<file path="src/rtl/instr_encoder_loader_if.sv">
// Host-facing instruction channel and program-memory write port of instr_encoder_loader.
// Instruction channel: a transfer happens on a rising clk edge where in_valid and in_ready are both 1; fields are sampled only then. Memory port: mem_req/mem_addr/mem_wdata stay stable until a cycle with mem_gnt=1 completes the write.
interface instr_encoder_loader_if #(
  parameter int ADDR_W = 16
) ();
  logic              in_valid;
  logic              in_ready;
  logic [4:0]        in_op;
  logic [2:0]        in_rx;
  logic [2:0]        in_ry;
  logic [15:0]       in_imm;
  logic              in_last;
  logic              mem_req;
  logic [ADDR_W-1:0] mem_addr;
  logic [15:0]       mem_wdata;
  logic              mem_gnt;

  modport master (
    output in_valid, in_op, in_rx, in_ry, in_imm, in_last, mem_gnt,
    input  in_ready, mem_req, mem_addr, mem_wdata
  );

  modport slave (
    input  in_valid, in_op, in_rx, in_ry, in_imm, in_last, mem_gnt,
    output in_ready, mem_req, mem_addr, mem_wdata
  );
endinterface

</file>
<file path="src/rtl/instr_encoder_loader.sv">
// Encodes symbolic instructions into 16-bit CPU words and writes them sequentially into
// program memory; li16 expands into mvi + mvhi and is range-checked before any write.
module instr_encoder_loader #(
  parameter int                ADDR_W     = 16,
  parameter logic [ADDR_W-1:0] BASE_ADDR  = '0,
  parameter logic [ADDR_W-1:0] LIMIT_ADDR = {{(ADDR_W-1){1'b1}}, 1'b0}
) (
  input  logic                  clk,
  input  logic                  reset,
  input  logic                  start,
  input  logic                  start_addr_sel,
  input  logic [ADDR_W-1:0]     start_addr,
  instr_encoder_loader_if.slave bus,
  output logic                  busy,
  output logic                  done,
  output logic                  error,
  output logic [1:0]            err_code,
  output logic [ADDR_W-1:0]     word_count,
  output logic [2:0]            dbg_state
);

  typedef enum logic [2:0] {
    S_IDLE   = 3'd0,
    S_ACCEPT = 3'd1,
    S_ENC    = 3'd2,
    S_WRITE1 = 3'd3,
    S_WRITE2 = 3'd4,
    S_DONE   = 3'd5,
    S_ERR    = 3'd6
  } state_t;

  localparam logic [ADDR_W-1:0] ADDR_STEP  = ADDR_W'(2);
  localparam logic [ADDR_W-1:0] WC_ONE     = ADDR_W'(1);
  localparam logic [ADDR_W-1:0] EVEN_MASK  = ~ADDR_W'(1);
  localparam logic [ADDR_W:0]   STEP_WIDE  = (ADDR_W+1)'(2);
  localparam logic [ADDR_W:0]   LIMIT_WIDE = {1'b0, LIMIT_ADDR};

  localparam logic [4:0] OP_MVI  = 5'b10000;
  localparam logic [4:0] OP_MVHI = 5'b10110;

  state_t            state_q, state_d;
  logic [ADDR_W-1:0] addr_q, addr_d;
  logic [ADDR_W-1:0] wc_q, wc_d;
  logic [1:0]        err_code_q, err_code_d;
  logic [4:0]        op_q, op_d;
  logic [2:0]        rx_q, rx_d;
  logic [2:0]        ry_q, ry_d;
  logic [15:0]       imm_q, imm_d;
  logic              last_q, last_d;

  logic [15:0]       word1, word2;
  logic [1:0]        enc_err;
  logic              is_li16;
  logic [ADDR_W:0]   addr_plus2;

  // Encoder works on the captured fields, which stay put through both write states.
  always_comb begin
    word1      = '0;
    word2      = '0;
    enc_err    = 2'd0;
    is_li16    = 1'b0;
    addr_plus2 = {1'b0, addr_q} + STEP_WIDE;
    word1[4:0] = op_q;
    case (op_q)
      5'b00000, 5'b00001, 5'b00010, 5'b00011, 5'b00100, 5'b00101: begin
        word1[7:5]  = rx_q;
        word1[10:8] = ry_q;
      end
      5'b10000, 5'b10001, 5'b10010, 5'b10011, 5'b10110: begin
        word1[7:5]  = rx_q;
        word1[15:8] = imm_q[7:0];
      end
      5'b01000, 5'b01001, 5'b01010: begin
        word1[7:5] = rx_q;
      end
      5'b11000, 5'b11001, 5'b11010: begin
        word1[15:5] = imm_q[10:0];
        if (imm_q[15:11] != {5{imm_q[10]}}) enc_err = 2'd3;
      end
      5'b11111: begin
        is_li16 = 1'b1;
        word1   = {imm_q[7:0], rx_q, OP_MVI};
        word2   = {imm_q[15:8], rx_q, OP_MVHI};
      end
      default: enc_err = 2'd1;
    endcase
    // Both words of li16 must fit before the first is written.
    if (enc_err == 2'd0) begin
      if ((addr_q > LIMIT_ADDR) || (is_li16 && (addr_plus2 > LIMIT_WIDE))) enc_err = 2'd2;
    end
  end

  always_comb begin
    state_d    = state_q;
    addr_d     = addr_q;
    wc_d       = wc_q;
    err_code_d = err_code_q;
    op_d       = op_q;
    rx_d       = rx_q;
    ry_d       = ry_q;
    imm_d      = imm_q;
    last_d     = last_q;
    case (state_q)
      S_IDLE, S_ERR: begin
        if (start) begin
          addr_d     = start_addr_sel ? (start_addr & EVEN_MASK) : BASE_ADDR;
          wc_d       = '0;
          err_code_d = 2'd0;
          state_d    = S_ACCEPT;
        end
      end
      S_ACCEPT: begin
        if (bus.in_valid) begin
          op_d    = bus.in_op;
          rx_d    = bus.in_rx;
          ry_d    = bus.in_ry;
          imm_d   = bus.in_imm;
          last_d  = bus.in_last;
          state_d = S_ENC;
        end
      end
      S_ENC: begin
        if (enc_err != 2'd0) begin
          err_code_d = enc_err;
          state_d    = S_ERR;
        end else begin
          state_d = S_WRITE1;
        end
      end
      S_WRITE1: begin
        if (bus.mem_gnt) begin
          addr_d = addr_q + ADDR_STEP;
          wc_d   = wc_q + WC_ONE;
          if (is_li16)     state_d = S_WRITE2;
          else if (last_q) state_d = S_DONE;
          else             state_d = S_ACCEPT;
        end
      end
      S_WRITE2: begin
        if (bus.mem_gnt) begin
          addr_d  = addr_q + ADDR_STEP;
          wc_d    = wc_q + WC_ONE;
          state_d = last_q ? S_DONE : S_ACCEPT;
        end
      end
      S_DONE:  state_d = S_IDLE;
      default: state_d = S_IDLE;
    endcase
  end

  always_ff @(posedge clk or negedge reset) begin
    if (!reset) begin
      state_q    <= S_IDLE;
      addr_q     <= BASE_ADDR;
      wc_q       <= '0;
      err_code_q <= 2'd0;
      op_q       <= '0;
      rx_q       <= '0;
      ry_q       <= '0;
      imm_q      <= '0;
      last_q     <= 1'b0;
    end else begin
      state_q    <= state_d;
      addr_q     <= addr_d;
      wc_q       <= wc_d;
      err_code_q <= err_code_d;
      op_q       <= op_d;
      rx_q       <= rx_d;
      ry_q       <= ry_d;
      imm_q      <= imm_d;
      last_q     <= last_d;
    end
  end

  // Address and data are gated by the request so every output reads 0 outside a write.
  assign bus.in_ready  = (state_q == S_ACCEPT);
  assign bus.mem_req   = (state_q == S_WRITE1) || (state_q == S_WRITE2);
  assign bus.mem_addr  = bus.mem_req ? addr_q : '0;
  assign bus.mem_wdata = (state_q == S_WRITE1) ? word1 :
                         (state_q == S_WRITE2) ? word2 : 16'h0000;
  assign busy          = (state_q == S_ACCEPT) || (state_q == S_ENC) ||
                         (state_q == S_WRITE1) || (state_q == S_WRITE2);
  assign done          = (state_q == S_DONE);
  assign error         = (state_q == S_ERR);
  assign err_code      = err_code_q;
  assign word_count    = wc_q;
  assign dbg_state     = state_q;

endmodule
</file>
<file path="src/flat_wrapper.sv">
// flat-port wrapper written by rule: the top's interface ports become plain ports
module instr_encoder_loader_flat 
#(
  parameter int                ADDR_W     = 16,
  parameter logic [ADDR_W-1:0] BASE_ADDR  = '0,
  parameter logic [ADDR_W-1:0] LIMIT_ADDR = {{(ADDR_W-1){1'b1}}, 1'b0}
)
  (clk, reset, start, start_addr_sel, start_addr, busy, done, error, err_code, word_count, dbg_state, bus_in_valid, bus_in_op, bus_in_rx, bus_in_ry, bus_in_imm, bus_in_last, bus_mem_gnt, bus_in_ready, bus_mem_req, bus_mem_addr, bus_mem_wdata);
  instr_encoder_loader_if #(.ADDR_W(ADDR_W)) bus_i ();
  input  logic clk;
  input  logic reset;
  input  logic start;
  input  logic start_addr_sel;
  input  logic [ADDR_W-1:0] start_addr;
  output logic busy;
  output logic done;
  output logic error;
  output logic [1:0] err_code;
  output logic [ADDR_W-1:0] word_count;
  output logic [2:0] dbg_state;
  input wire logic [$bits(bus_i.in_valid)-1:0] bus_in_valid;
  input wire logic [$bits(bus_i.in_op)-1:0] bus_in_op;
  input wire logic [$bits(bus_i.in_rx)-1:0] bus_in_rx;
  input wire logic [$bits(bus_i.in_ry)-1:0] bus_in_ry;
  input wire logic [$bits(bus_i.in_imm)-1:0] bus_in_imm;
  input wire logic [$bits(bus_i.in_last)-1:0] bus_in_last;
  input wire logic [$bits(bus_i.mem_gnt)-1:0] bus_mem_gnt;
  output wire logic [$bits(bus_i.in_ready)-1:0] bus_in_ready;
  output wire logic [$bits(bus_i.mem_req)-1:0] bus_mem_req;
  output wire logic [$bits(bus_i.mem_addr)-1:0] bus_mem_addr;
  output wire logic [$bits(bus_i.mem_wdata)-1:0] bus_mem_wdata;
  assign bus_i.in_valid = bus_in_valid;
  assign bus_i.in_op = bus_in_op;
  assign bus_i.in_rx = bus_in_rx;
  assign bus_i.in_ry = bus_in_ry;
  assign bus_i.in_imm = bus_in_imm;
  assign bus_i.in_last = bus_in_last;
  assign bus_i.mem_gnt = bus_mem_gnt;
  assign bus_in_ready = bus_i.in_ready;
  assign bus_mem_req = bus_i.mem_req;
  assign bus_mem_addr = bus_i.mem_addr;
  assign bus_mem_wdata = bus_i.mem_wdata;
  instr_encoder_loader #(.ADDR_W(ADDR_W), .BASE_ADDR(BASE_ADDR), .LIMIT_ADDR(LIMIT_ADDR)) u_core (.clk(clk), .reset(reset), .start(start), .start_addr_sel(start_addr_sel), .start_addr(start_addr), .bus(bus_i), .busy(busy), .done(done), .error(error), .err_code(err_code), .word_count(word_count), .dbg_state(dbg_state));
endmodule
</file>
<file path="config.mk">
export PLATFORM = ihp-sg13g2
export DESIGN_NAME = instr_encoder_loader_flat
export DESIGN_NICKNAME = d
export VERILOG_FILES = /design/src/rtl/instr_encoder_loader_if.sv /design/src/rtl/instr_encoder_loader.sv /design/src/flat_wrapper.sv
export SDC_FILE = /design/constraint.sdc
export NUM_CORES = 1
export LEC_CHECK = 0
export BUFFER_PORTS_ARGS = -buffer_cell sg13g2_buf_4
export CORE_MARGIN = 30
export CORE_UTILIZATION = 50
export CTS_BUF_LIST = sg13g2_buf_4 sg13g2_buf_8
export CTS_CLUSTER_DIAMETER = 200
export CTS_CLUSTER_SIZE = 4
export DETAILED_ROUTE_END_ITERATION = 7
export GPL_ROUTABILITY_DRIVEN = 1
export PLACE_DENSITY_LB_ADDON = 0.12
export SLEW_MARGIN = 20
export SYNTH_ARGS = -nofsm -noshare
export SYNTH_HDL_FRONTEND = slang
export SYNTH_SLANG_ARGS = --single-unit
</file>
<file path="constraint.sdc">
create_clock -name clk -period 3.5 [get_ports clk]
set_clock_uncertainty 0.05 [all_clocks]
set_input_delay 0.35 -clock clk [delete_from_list [all_inputs] [get_ports clk]]
set_output_delay 0.35 -clock clk [all_outputs]
set_load 0.02 [all_outputs]
</file>
## Word-level counts from Yosys, hierarchy flattened

Cells that the tools add are included.

| storage, ports and cells | value |
|---|---|
| word-level logic and storage cells | 97 |
| bits in registers | 65 |

| operators by class | value |
|---|---|
| $lt $le $gt $ge | 2 |
| add/subtract/negate cells | 3 |
| reductions and logical operators | 22 |
| muxes and demuxes | 31 |
| equality and inequality tests | 30 |

Operator list:

| cell | number |
|---|---|
| $mux 16 | 9 |
| $pmux 16 s2 | 2 |
| $eq 5x5->1 const B | 9 |
| $mux 3 | 7 |
| $add 16x2->17 const B | 1 |
| $gt 17x16->1 const B | 1 |
| $add 16x1->16 const B | 1 |
| $add 16x2->16 const B | 1 |
| $gt 16x16->1 const B | 1 |
| $eq 5x4->1 const B | 3 |
| $pmux 3 s5 | 1 |
| $reduce_or 15->1 | 1 |
| $reduce_or 6->1 | 2 |
| $eq 5x2->1 const B | 2 |
| $eq 5x3->1 const B | 2 |
| $mux 2 | 5 |
| $pmux 5 s2 | 1 |
| $eq 3x3->1 const B | 3 |
| $pmux 3 s3 | 1 |
| $ne 2x2->1 const B | 4 |
| $pmux 2 s2 | 2 |
| $eq 3x2->1 const B | 2 |
| $pmux 3 s2 | 1 |
| $reduce_and 3->1 | 2 |
| 16 further kinds | 24 |

## Logic depth before layout (Yosys ltp)

Gate-level depths: netlist of the first run.

| depth | value |
|---|---|
| depth in word-level cells | 9 |
| mapped depth | 9 |
| depth with buffers taken out | 6 |

## Worst setup path after synthesis of the first run

Ideal clock, no wire load.

| path | value |
|---|---|
| path kind | reg-to-output |
| start | register u_core.state_q[1] (netlist: u_core.dbg_state[1]) |
| end | output port bus_mem_addr[10] |
| path slack | 2.008 ns |
| cell stages (with the launch flop) | 8 |
| arrival time | 1.092 ns |
| cells stage by stage | dfrbpq_1 > buf_2 > nor2b_2 > nand2_1 > o21ai_1 > buf_2 > buf_2 > and2_1 |

| on the way | value |
|---|---|
| cells in the longest elaborated chain, start to end | 3 |
| elaborated cells on any way between the ends | 4 |
| classes of those cells | 2 x eq/ne; 1 x mux; 1 x reduce/logical |

RTL lines:

| element | RTL line | source |
|---|---|---|
| from (decl) | instr_encoder_loader.sv:41 | `state_t state_q, state_d;` |
| from (signal assigned) | instr_encoder_loader.sv:163 | `state_q <= state_d;` |
| $eq 3x2->1 / $eq 3x3->1 (equally long branches) | instr_encoder_loader.sv:177 | `assign bus.mem_req = (state_q == S_WRITE1) \|\| (state_q == S_WRITE2);` |
| $logic_or 1x1->1 (*) | instr_encoder_loader.sv:177 |  |
| net bus_mem_req | flat_wrapper.sv:29 | `output wire logic [$bits(bus_i.mem_req)-1:0] bus_mem_req;` |
| $mux 16 (*) | instr_encoder_loader.sv:178 | `assign bus.mem_addr = bus.mem_req ? addr_q : '0;` |
| to (decl) | flat_wrapper.sv:30 | `output wire logic [$bits(bus_i.mem_addr)-1:0] bus_mem_addr;` |

The timed path passes the listed nets; every way through them passes the cells marked *.

## Final worst setup path of the first run

| path | value |
|---|---|
| start | register u_core.op_q[0] |
| end | output port bus_mem_wdata[13] |

| on the way | value |
|---|---|
| cells in the longest elaborated chain, start to end | 4 |
| elaborated cells on any way between the ends | 15 |
| classes of those cells | 9 x eq/ne; 4 x mux; 2 x reduce/logical |

RTL lines:

| element | RTL line | source |
|---|---|---|
| from (decl) | instr_encoder_loader.sv:45 | `logic [4:0] op_q, op_d;` |
| from (signal assigned) | instr_encoder_loader.sv:167 | `op_q <= op_d;` |
| $eq 5x5->1 | instr_encoder_loader.sv:64 | `case (op_q)` |
| $reduce_or 6->1 (no line) (tied with other cells) | - |  |
| $pmux 5 s2 / $mux 16 (equally long branches) | instr_encoder_loader.sv:64, instr_encoder_loader.sv:180 |  |
| $mux 16 (*) | instr_encoder_loader.sv:179 | `assign bus.mem_wdata = (state_q == S_WRITE1) ? word1 :` |
| to (decl) | flat_wrapper.sv:31 | `output wire logic [$bits(bus_i.mem_wdata)-1:0] bus_mem_wdata;` |

Every way passes the cells marked *; elsewhere a longest branch is shown, timed or not.

==> results of run 1 <==
[cells by family (layout without fill, tap and decap cells)]
logic type      count (synthesis)  after routing  share of synthesized area (%)
mux                            22             22                           5.91
other cells                     1              1                          0.107
xor+xnor                       12             12                           2.58
flops                          64             64                           46.4
buf+inv                        57            181                           6.87
simple gates                  162            162                           21.6
compound gates                113            113                           16.6
[metal layers]
| layer | global-route usage, % | wire length, µm | vias up |
|---|---|---|---|
| Metal3 | 11.7 | 7600 | 56 |
| Metal4 | 0 | 311 | 0 |
| Metal5 | 0 | 0 | - |
| Metal2 | 16.8 | 8090 | 1566 |
| Metal1 | - | - | 1785 |
[worst max-delay path, stage by stage, from the launching register on]
cell and delay [ps]:
dfrbpq_1 250, and2_1 140, and3_1 210, inv_1 50, nor3_1 250, buf_1 240
a22oi_1 110, o21ai_1 80, buf_4 160
[final cells by class]
type | count | area share (%)
multi-input combinational | 309 | 36.6
sequential | 64 | 36.4
timing repair buffer | 145 | 21.1
clock buffer | 17 | 4.55
inverter | 19 | 1.20
tie | 1 | 0.0843
[synthesized netlist by cell type, types with 6 or more instances]
cell      count
dfrbpq_1     64
o21ai_1      49
nor2_1       35
and2_1       34
a21oi_1      29
mux2_1       22
nand2_1      22
a22oi_1      20
inv_1        19
buf_2        17
nand3_1      17
buf_1        16
a21o_1       12
nor3_1       10
xor2_1        8
nor2b_1       7
and3_1        6
[flip-flops by register name, summed over array words and instances (netlist names)]
register,cells
u_core.addr_q,15
u_core.word_count,16
u_core.imm_q,16
u_core.rx_q,3
u_core.op_q,5
u_core.ry_q,3
u_core.dbg_state,3
u_core.err_code,2
u_core.last_q,1
[final timing paths]
path | startpoint | end | slack, ps | cells after the start
worst max-delay path | u_core.op_q[0] | bus_mem_wdata[13] | 1280 | 8
max in group asynchronous | reset | u_core.addr_q[7] | 2520 | 4
min in group asynchronous | reset | u_core.imm_q[6] | 180 | 1
worst max register to register | u_core.dbg_state[0] | u_core.imm_q[9] | 1670 | 8
worst min register to register | u_core.err_code[1] | u_core.err_code[1] | 250 | 2
worst min-delay path | bus_in_imm[2] | u_core.imm_q[2] | 120 | 3
[power by group through the flow]
stage	Combinational, W	Clock [W]	Sequential [W]
after CTS	0.00117	0.000556	0.00153
after global routing	0.00128	0.000584	0.00155
after detailed placement	0.00116	0	0.00154
after global placement	0.00113	0	0.00153
final	0.00115	0.000546	0.00153
after floorplan	0.000803	0	0.00150
[per-stage QoR]
step                total power (W)  utilization, %  cells
finish                      0.00323            65.6    555
global placement            0.00266            62.6    538
floorplan                   0.00230               -    431
CTS                         0.00325            65.6    555
detailed placement          0.00270            62.6    538
global route                0.00342            65.6    555
==> results.yml, run 1 <==
clocking:
  clkSinkCount: 64
  root_buffer: "buf_4"
  cts_made_buffers: 17
  cts_buffer_depth: 2
  clk_pin_slew_ps: 30
  cts.htree.levels: 4
  clk_latency_ps: 330
  cts_setup_buffers: 0
  cts_tree: "done"
  cts.repair.resized: 0
  hold_buffers: 0
floorplan:
  num_rows: 30
  io_pins: 108
  dieWidth_um: 176
  dieArea_um2: 31100
  initial_utilization_pct: 51.5
  die_h_um: 176
  tapCellCount: 0
  core_um2: 13100
synth:
  synth_top_area_cell: "dfrbpq_1"
  ys_seq_elements: 64
  synth.distinct_cells: 35
  ys_warn_count: 1
  seq_area_frac_synth_pct: 46.4
  synthFlopType: "dfrbpq_1"
  yosys-top-cells-area: "dfrbpq_1 (46%), o21ai_1 (6.6%), mux2_1 (5.9%)"
  avgSynthCellArea_um2: 15.7
  synth_area_um2: 6760
  synth_top_area_share_pct: 46.4
  synth_cells: 431
  syn-num-nets: 481
global_routing:
  grt_first_pass_wirelength_mm: 24.3
  antenna_found_initial: 0
  grt.overflow.total: 0
  grt_pass1_vias: 3526
  grt_max_degree: 17
  grtUsageTotal_pct: 6.98
power_and_ir_drop:
  combPwrFrac_pct: 35.7
  pwr-share-clk_pct: 16.9
  seqPwrFrac_pct: 47.4
  netSwitchingPower_w: 0.000983
  p_sw_share_pct: 30.4
  leakage_nw: 343
  ir_drop_v: 0.00604
  power_density_nw_per_um2: 375
  internal_power_w: 0.00225
sta:
  layout_setup_ws_ps: 1280
  fanout_violations: 1
  drv_slew: 0
  holdWs_ps: 125
  fmax_mhz: 451
  worst_pin_slew_ps: 362
  hold_viol: 0
  rsz0062_at_grt: "no"
  relSlewSlack_pct: 85.6
  fin_crit_sh_pct: 63.3
  period_needed_ps: 2220
  fin_setup_tns_ps: 0
  setup_viol: 0
route:
  drc: 0
  viasPerCell: 6.14
  wirelength_mm: 16.0
  num_vias: 3407
  first_pass_iters: 4
  drt_first_iter_violations: 218
  routedWlPerCell_um: 28.8
  ant_nets: 0
setup_path:
  endpoint_kind: "output port"
  crit_path_max_fanout: 8
  criticalPathCategory: "reg -> out"
  required_ps: 3100
  critPathLaunchType: "flip-flop"
  worstPathArrival_ps: 1820
layout:
  area_growth_pct: 27.3
  most-common-layout-cells: "buf_4 (106), dfrbpq_1 (64), o21ai_1 (49)"
  nNetsFinal: 607
  multi_input_area_um2: 3150
  fillerInstances: 677
  antennaDiodeCount: 0
  regArea_um2: 3140
  design_area_um2: 8610
  drive_gt1_share_pct: 22.9
  layout_commonest_cell: "buf_4"
placed_design:
  io_buffers: 105
  routabilityCongestion: 0.564
  pre_cts_slack_ps: 1640
  dpl_cell_area_um2: 8210
  hpwlAfterDp_mm: 13.0
hold_path:
  min_path_type: "in -> reg"
run_status:
  outcome: "finished, violations left"
  failed_checks: "max-fanout violations"
flow_run:
  drv_cap: 0
Power figures use the tool's default switching activity.
==> run 2, diff against run 1 <==
==> constraint.sdc (replaced) <==
create_clock -name clk -period 1.88 [get_ports clk]
set_clock_uncertainty 0.05 [all_clocks]
set_input_delay 0.188 -clock clk [delete_from_list [all_inputs] [get_ports clk]]
set_output_delay 0.188 -clock clk [all_outputs]
set_load 0.02 [all_outputs]
==> results.yml, run 2 (synthesized netlist as in run 1, its figures left out) <==
run_status:
  outcome: "finished, violations left"
  failed_checks: "max-fanout violations"
floorplan:
  io_pins: 108
  num_rows: 30
  initial_utilization_pct: 51.5
  core_um2: 13100
  dieArea_um2: 31100
  dieWidth_um: 176
  tapCellCount: 0
  die_h_um: 176
power_and_ir_drop:
  p_sw_share_pct: 30.6
  ir_drop_v: 0.0125
  netSwitchingPower_w: 0.00188
  power_density_nw_per_um2: 664
  power.total_w: 0.00614
  leakage_nw: 322
  seqPwrFrac_pct: 46.7
  pwr-share-clk_pct: 16.5
  combPwrFrac_pct: 36.8
  internal_power_w: 0.00426
global_routing:
  grt_first_pass_wirelength_mm: 26.2
  grt_max_degree: 17
  grtUsageTotal_pct: 7.51
  grt_pass1_vias: 3753
  grt.overflow.total: 0
  antenna_found_initial: 0
sta:
  fin_setup_tns_ps: 0
  setup_viol: 0
  holdWs_ps: 30.1
  layout_setup_ws_ps: 121
  period_needed_ps: 1760
  drv_slew: 0
  fin_crit_sh_pct: 93.5
  worst_pin_slew_ps: 410
  relSlewSlack_pct: 83.6
  rsz0062_at_grt: "no"
  hold_viol: 0
  fmax_mhz: 569
  fanout_violations: 1
clocking:
  cts.htree.levels: 4
  cts_buffer_depth: 2
  clk_pin_slew_ps: 30
  cts_made_buffers: 17
  clkSinkCount: 64
  cts_tree: "done"
  clk_latency_ps: 330
  root_buffer: "buf_4"
route:
  first_pass_iters: 4
  routedWlPerCell_um: 28.5
  viasPerCell: 6.04
  wirelength_mm: 17.1
  drc: 0
  num_vias: 3630
  drt_first_iter_violations: 180
  ant_nets: 0
hold_path:
  holdPathStages: 3
  hold_end: "u_core.addr_q[4]"
  hold_start: "start_addr[4]"
  min_path_type: "in -> reg"
placed_design:
  io_buffers: 105
  pre_cts_slack_ps: 282
  hpwlAfterDp_mm: 13.3
  routabilityCongestion: 0.557
layout:
  area_growth_pct: 36.7
  antennaDiodeCount: 0
  layout_commonest_cell: "buf_4"
  nNetsFinal: 653
  final_util_pct: 70.5
  fillerInstances: 595
  most-common-layout-cells: "buf_4 (107), dfrbpq_1 (63), o21ai_1 (49), buf_1 (49), nor2_1 (35)"
  drive_gt1_share_pct: 23.0
setup_path:
  critPathTopFamily: "buffers and inverters"
  reg2reg_depth: 7
  crit_path_max_fanout: 7
  critPathBufInv: 4
  rrSetupSlack_ps: 330
  r2r_end: "u_core.addr_q[12]"
  critPathLaunchType: "flip-flop"
  criticalPathCategory: "reg -> out"
  path_cells: "and2_1 -> and3_2 -> inv_1 -> nor3_1 -> buf_2 -> buf_1 -> a22oi_1 -> o21ai_1 -> buf_4"
  required_ps: 1640
  endpoint_kind: "output port"
  slowest_delay_ps: 220
  worstPathArrival_ps: 1520
  reg2reg_from: "u_core.dbg_state[1]"
  critPathSlowestCell: "dfrbpq_2"
flow_run:
  drv_cap: 0
-- run 2: worst reg2reg max path, delay by kind of cell, from the launching register on --
family,cells,stage delay (ps)
AO/OA/AOI/OAI,2,180
buffers and inverters,2,400
AND/OR/NAND/NOR,3,570
flip-flops,1,230
-- run 2: stage by stage --
stage / instances / instance area [µm²]
floorplan: 431 / 6760
global placement: 547 / 8290
detailed placement: 547 / 8290
CTS: 594 / 9170
global route: 601 / 9240
finish: 601 / 9240
-- run 2: worst max path at each step --
stage	startpoint	to	depth (start not counted)
6_report	u_core.op_q[0]	bus_mem_wdata[15]	9
5_1_grt	u_core.op_q[3]	bus_mem_wdata[11]	8
4_1_cts	u_core.dbg_state[2]	bus_mem_addr[4]	6
3_5_place_dp	u_core.op_q[0]	bus_mem_wdata[15]	9
3_3_place_gp	u_core.op_q[0]	bus_mem_wdata[15]	9
2_1_floorplan	u_core.dbg_state[0]	u_core.op_q[1]	7
-- run 2: power groups by stage --
stage | Combinational (W) | Sequential [W] | Clock [W]
finish | 0.00226 | 0.00286 | 0.00101
global route | 0.00248 | 0.00291 | 0.00108
detailed placement | 0.00219 | 0.00288 | 0
CTS | 0.00224 | 0.00286 | 0.00103
global placement | 0.00212 | 0.00287 | 0
floorplan | 0.00149 | 0.00279 | 0
-- run 2: area by class of cell --
cell class	instances	area, µm²	share of cell area [%]
Timing Repair Buffer	191	2440	26.4
Inverter	19	103	1.12
Tie cell	1	7.26	0.0785
Sequential cell	64	3140	33.9
Multi-Input combinational cell	309	3170	34.2
Clock buffer	17	392	4.24
-- run 2: what timing repair did --
item,4_1_cts,5_1_grt
endpoints found under the hold margin,31,0
gates resized for setup,2,5
hold buffers,30,0
endpoints found under the setup margin,3,26
pin swaps,0,2
setup buffers,0,7
-- run 2: layer usage --
layer / up-vias / global-route usage (%) / routed length [µm]
Metal5: - / 0 / 20
Metal3: 92 / 12.1 / 7740
Metal4: 2 / 0 / 654
Metal2: 1652 / 18.6 / 8710
Metal1: 1884 / - / -
==> run 3, diff against run 2 <==
--- a/config.mk
+++ b/config.mk
@@ -5,14 +5,15 @@
 export SDC_FILE = /design/constraint.sdc
 export NUM_CORES = 1
 export LEC_CHECK = 0
-export BUFFER_PORTS_ARGS = -buffer_cell sg13g2_buf_4
 export CORE_MARGIN = 30
 export CORE_UTILIZATION = 50
 export CTS_BUF_LIST = sg13g2_buf_4 sg13g2_buf_8
 export CTS_CLUSTER_DIAMETER = 200
 export CTS_CLUSTER_SIZE = 4
 export DETAILED_ROUTE_END_ITERATION = 7
+export DONT_BUFFER_PORTS = 1
 export GPL_ROUTABILITY_DRIVEN = 1
+export MAX_ROUTING_LAYER = Metal4
 export PLACE_DENSITY_LB_ADDON = 0.12
 export SLEW_MARGIN = 20
 export SYNTH_ARGS = -nofsm -noshare
==> results.yml, run 3 (synthesized netlist as in run 1, its figures left out) <==
layout:
  antennaDiodeCount: 0
  drive_gt1_share_pct: 6.53
  multi_input_area_um2: 3170
  design_area_um2: 7950
  final_util_pct: 60.6
  layout_commonest_cell: "dfrbpq_1"
  fillerInstances: 672
  regArea_um2: 3140
  area_growth_pct: 17.5
  most-common-layout-cells: "dfrbpq_1 (63), o21ai_1 (49), buf_1 (46)"
  nNetsFinal: 557
power_and_ir_drop:
  power_density_nw_per_um2: 732
  ir_drop_v: 0.00904
  leakage_nw: 377
placed_design:
  io_buffers: 0
  hpwlAfterDp_mm: 11.7
  dpl_cell_area_um2: 6780
  routabilityCongestion: 0.699
  pre_cts_slack_ps: 340
floorplan:
  dieWidth_um: 176
  dieArea_um2: 31100
  core_um2: 13100
  die_h_um: 176
  initial_utilization_pct: 51.5
  tapCellCount: 0
  num_rows: 30
  io_pins: 108
setup_path:
  endpoint_kind: "flip-flop"
  slowest_delay_ps: 390
  worstPathArrival_ps: 1930
  critPathLaunchType: "flip-flop"
  critPathSlowestCell: "dlygate4sd3_1"
  crit_path_max_fanout: 8
  path_cells: "buf_1 -> buf_1 -> or3_1 -> buf_1 -> a21oi_1 -> dlygate4sd3_1 -> nor3_1 -> a21o_1"
  criticalPathCategory: "reg -> reg"
  required_ps: 2040
  crit_path_frequent_cell: "buf_1"
sta:
  period_needed_ps: 1770
  setup_viol: 0
  relSlewSlack_pct: 87.4
  fin_crit_sh_pct: 94.2
  fanout_violations: 2
  holdWs_ps: 26.7
  fmax_mhz: 565
  rsz0062_at_grt: "no"
  hold_viol: 0
  worst_pin_slew_ps: 317
  layout_setup_ws_ps: 109
  fin_setup_tns_ps: 0
  drv_slew: 0
clocking:
  cts_tree: "done"
  cts_buffer_depth: 2
  clk_latency_ps: 330
  cts.htree.levels: 4
  clkSinkCount: 64
  root_buffer: "buf_4"
  cts_made_buffers: 17
  clk_pin_slew_ps: 30
flow_run:
  drv_cap: 0
run_status:
  failed_checks: "max-fanout violations"
  outcome: "finished, violations left"
global_routing:
  grtUsageTotal_pct: 9.39
  grtUsagemetal2_pct: 15.7
  grt_first_pass_wirelength_mm: 23.4
  grt_pass1_vias: 3284
  antenna_found_initial: 0
  gr-usage-metal3_pct: 11.8
  grt.overflow.total: 0
  grt_max_degree: 65
  grt_use_metal4_pct: 0
  busiest_layer: "Metal2"
route:
  drt_first_iter_violations: 155
  ant_nets: 0
  routedWlPerCell_um: 31.1
  num_vias: 3278
  wirelength_mm: 15.7
  viasPerCell: 6.49
  first_pass_iters: 5
  drc: 0
hold_path:
  min_path_type: "in -> reg"
==> run 3: power breakdown <==
group	internal (W)	total, W	switching, W
combinational	0.000796	0.00188	0.00108
clock	0.000640	0.00102	0.000380
sequential	0.00257	0.00292	0.000353
total	0.00401	0.00582	0.00181
==> run 3: stage by stage <==
stage | std cells | power (W)
6_report | 505 | 0.00582
5_1_grt | 505 | 0.00614
4_1_cts | 500 | 0.00577
3_5_place_dp | 443 | 0.00469
3_3_place_gp | 443 | 0.00466
2_1_floorplan | 431 | 0.00429
==> run 3: final cells by class <==
cell class	count	share of cell area (%)
tie	1	0.0913
inverter	19	1.30
sequential	64	39.5
clock buffer	17	4.93
multi-input combinational	309	39.9
timing repair buffer	95	14.3
==> run 3: worst paths after layout <==
path                                startpoint                 end  slack, ps  cells past startpoint
setup / recovery           u_core.dbg_state[0]    u_core.addr_q[1]        110                      8
hold / removal                  start_addr_sel    u_core.addr_q[9]         30                      3
setup reg to reg           u_core.dbg_state[0]    u_core.addr_q[1]        110                      8
hold reg to reg               u_core.addr_q[6]    u_core.addr_q[6]        250                      2
max in group asynchronous                reset  u_core.err_code[1]       1670                      1
min in group asynchronous                reset     u_core.imm_q[6]         60                      1
==> run 3: worst max-delay path: cells and delay by family (launching register included) <==
| family | cells | cell delay (ps) |
|---|---|---|
| flip-flops | 1 | 250 |
| AO/OA/AOI/OAI | 2 | 140 |
| buffers and inverters | 4 | 920 |
| AND/OR/NAND/NOR | 2 | 280 |
==> run 3: timing repair <==
item | 4_1_cts | 5_1_grt
pin swaps | 0 | 1
hold buffers | 40 | 3
endpoints found under the hold margin | 104 | 65
gates resized for setup | 1 | 6
setup buffers | 0 | 2
setup endpoints to repair | 7 | 23
==> run 3: per-layer routing <==
metal   wire [µm]  part of all wire [%]
Metal5          0                     0
Metal4        178                   1.1
Metal3       7670                    49
Metal2       7870                    50
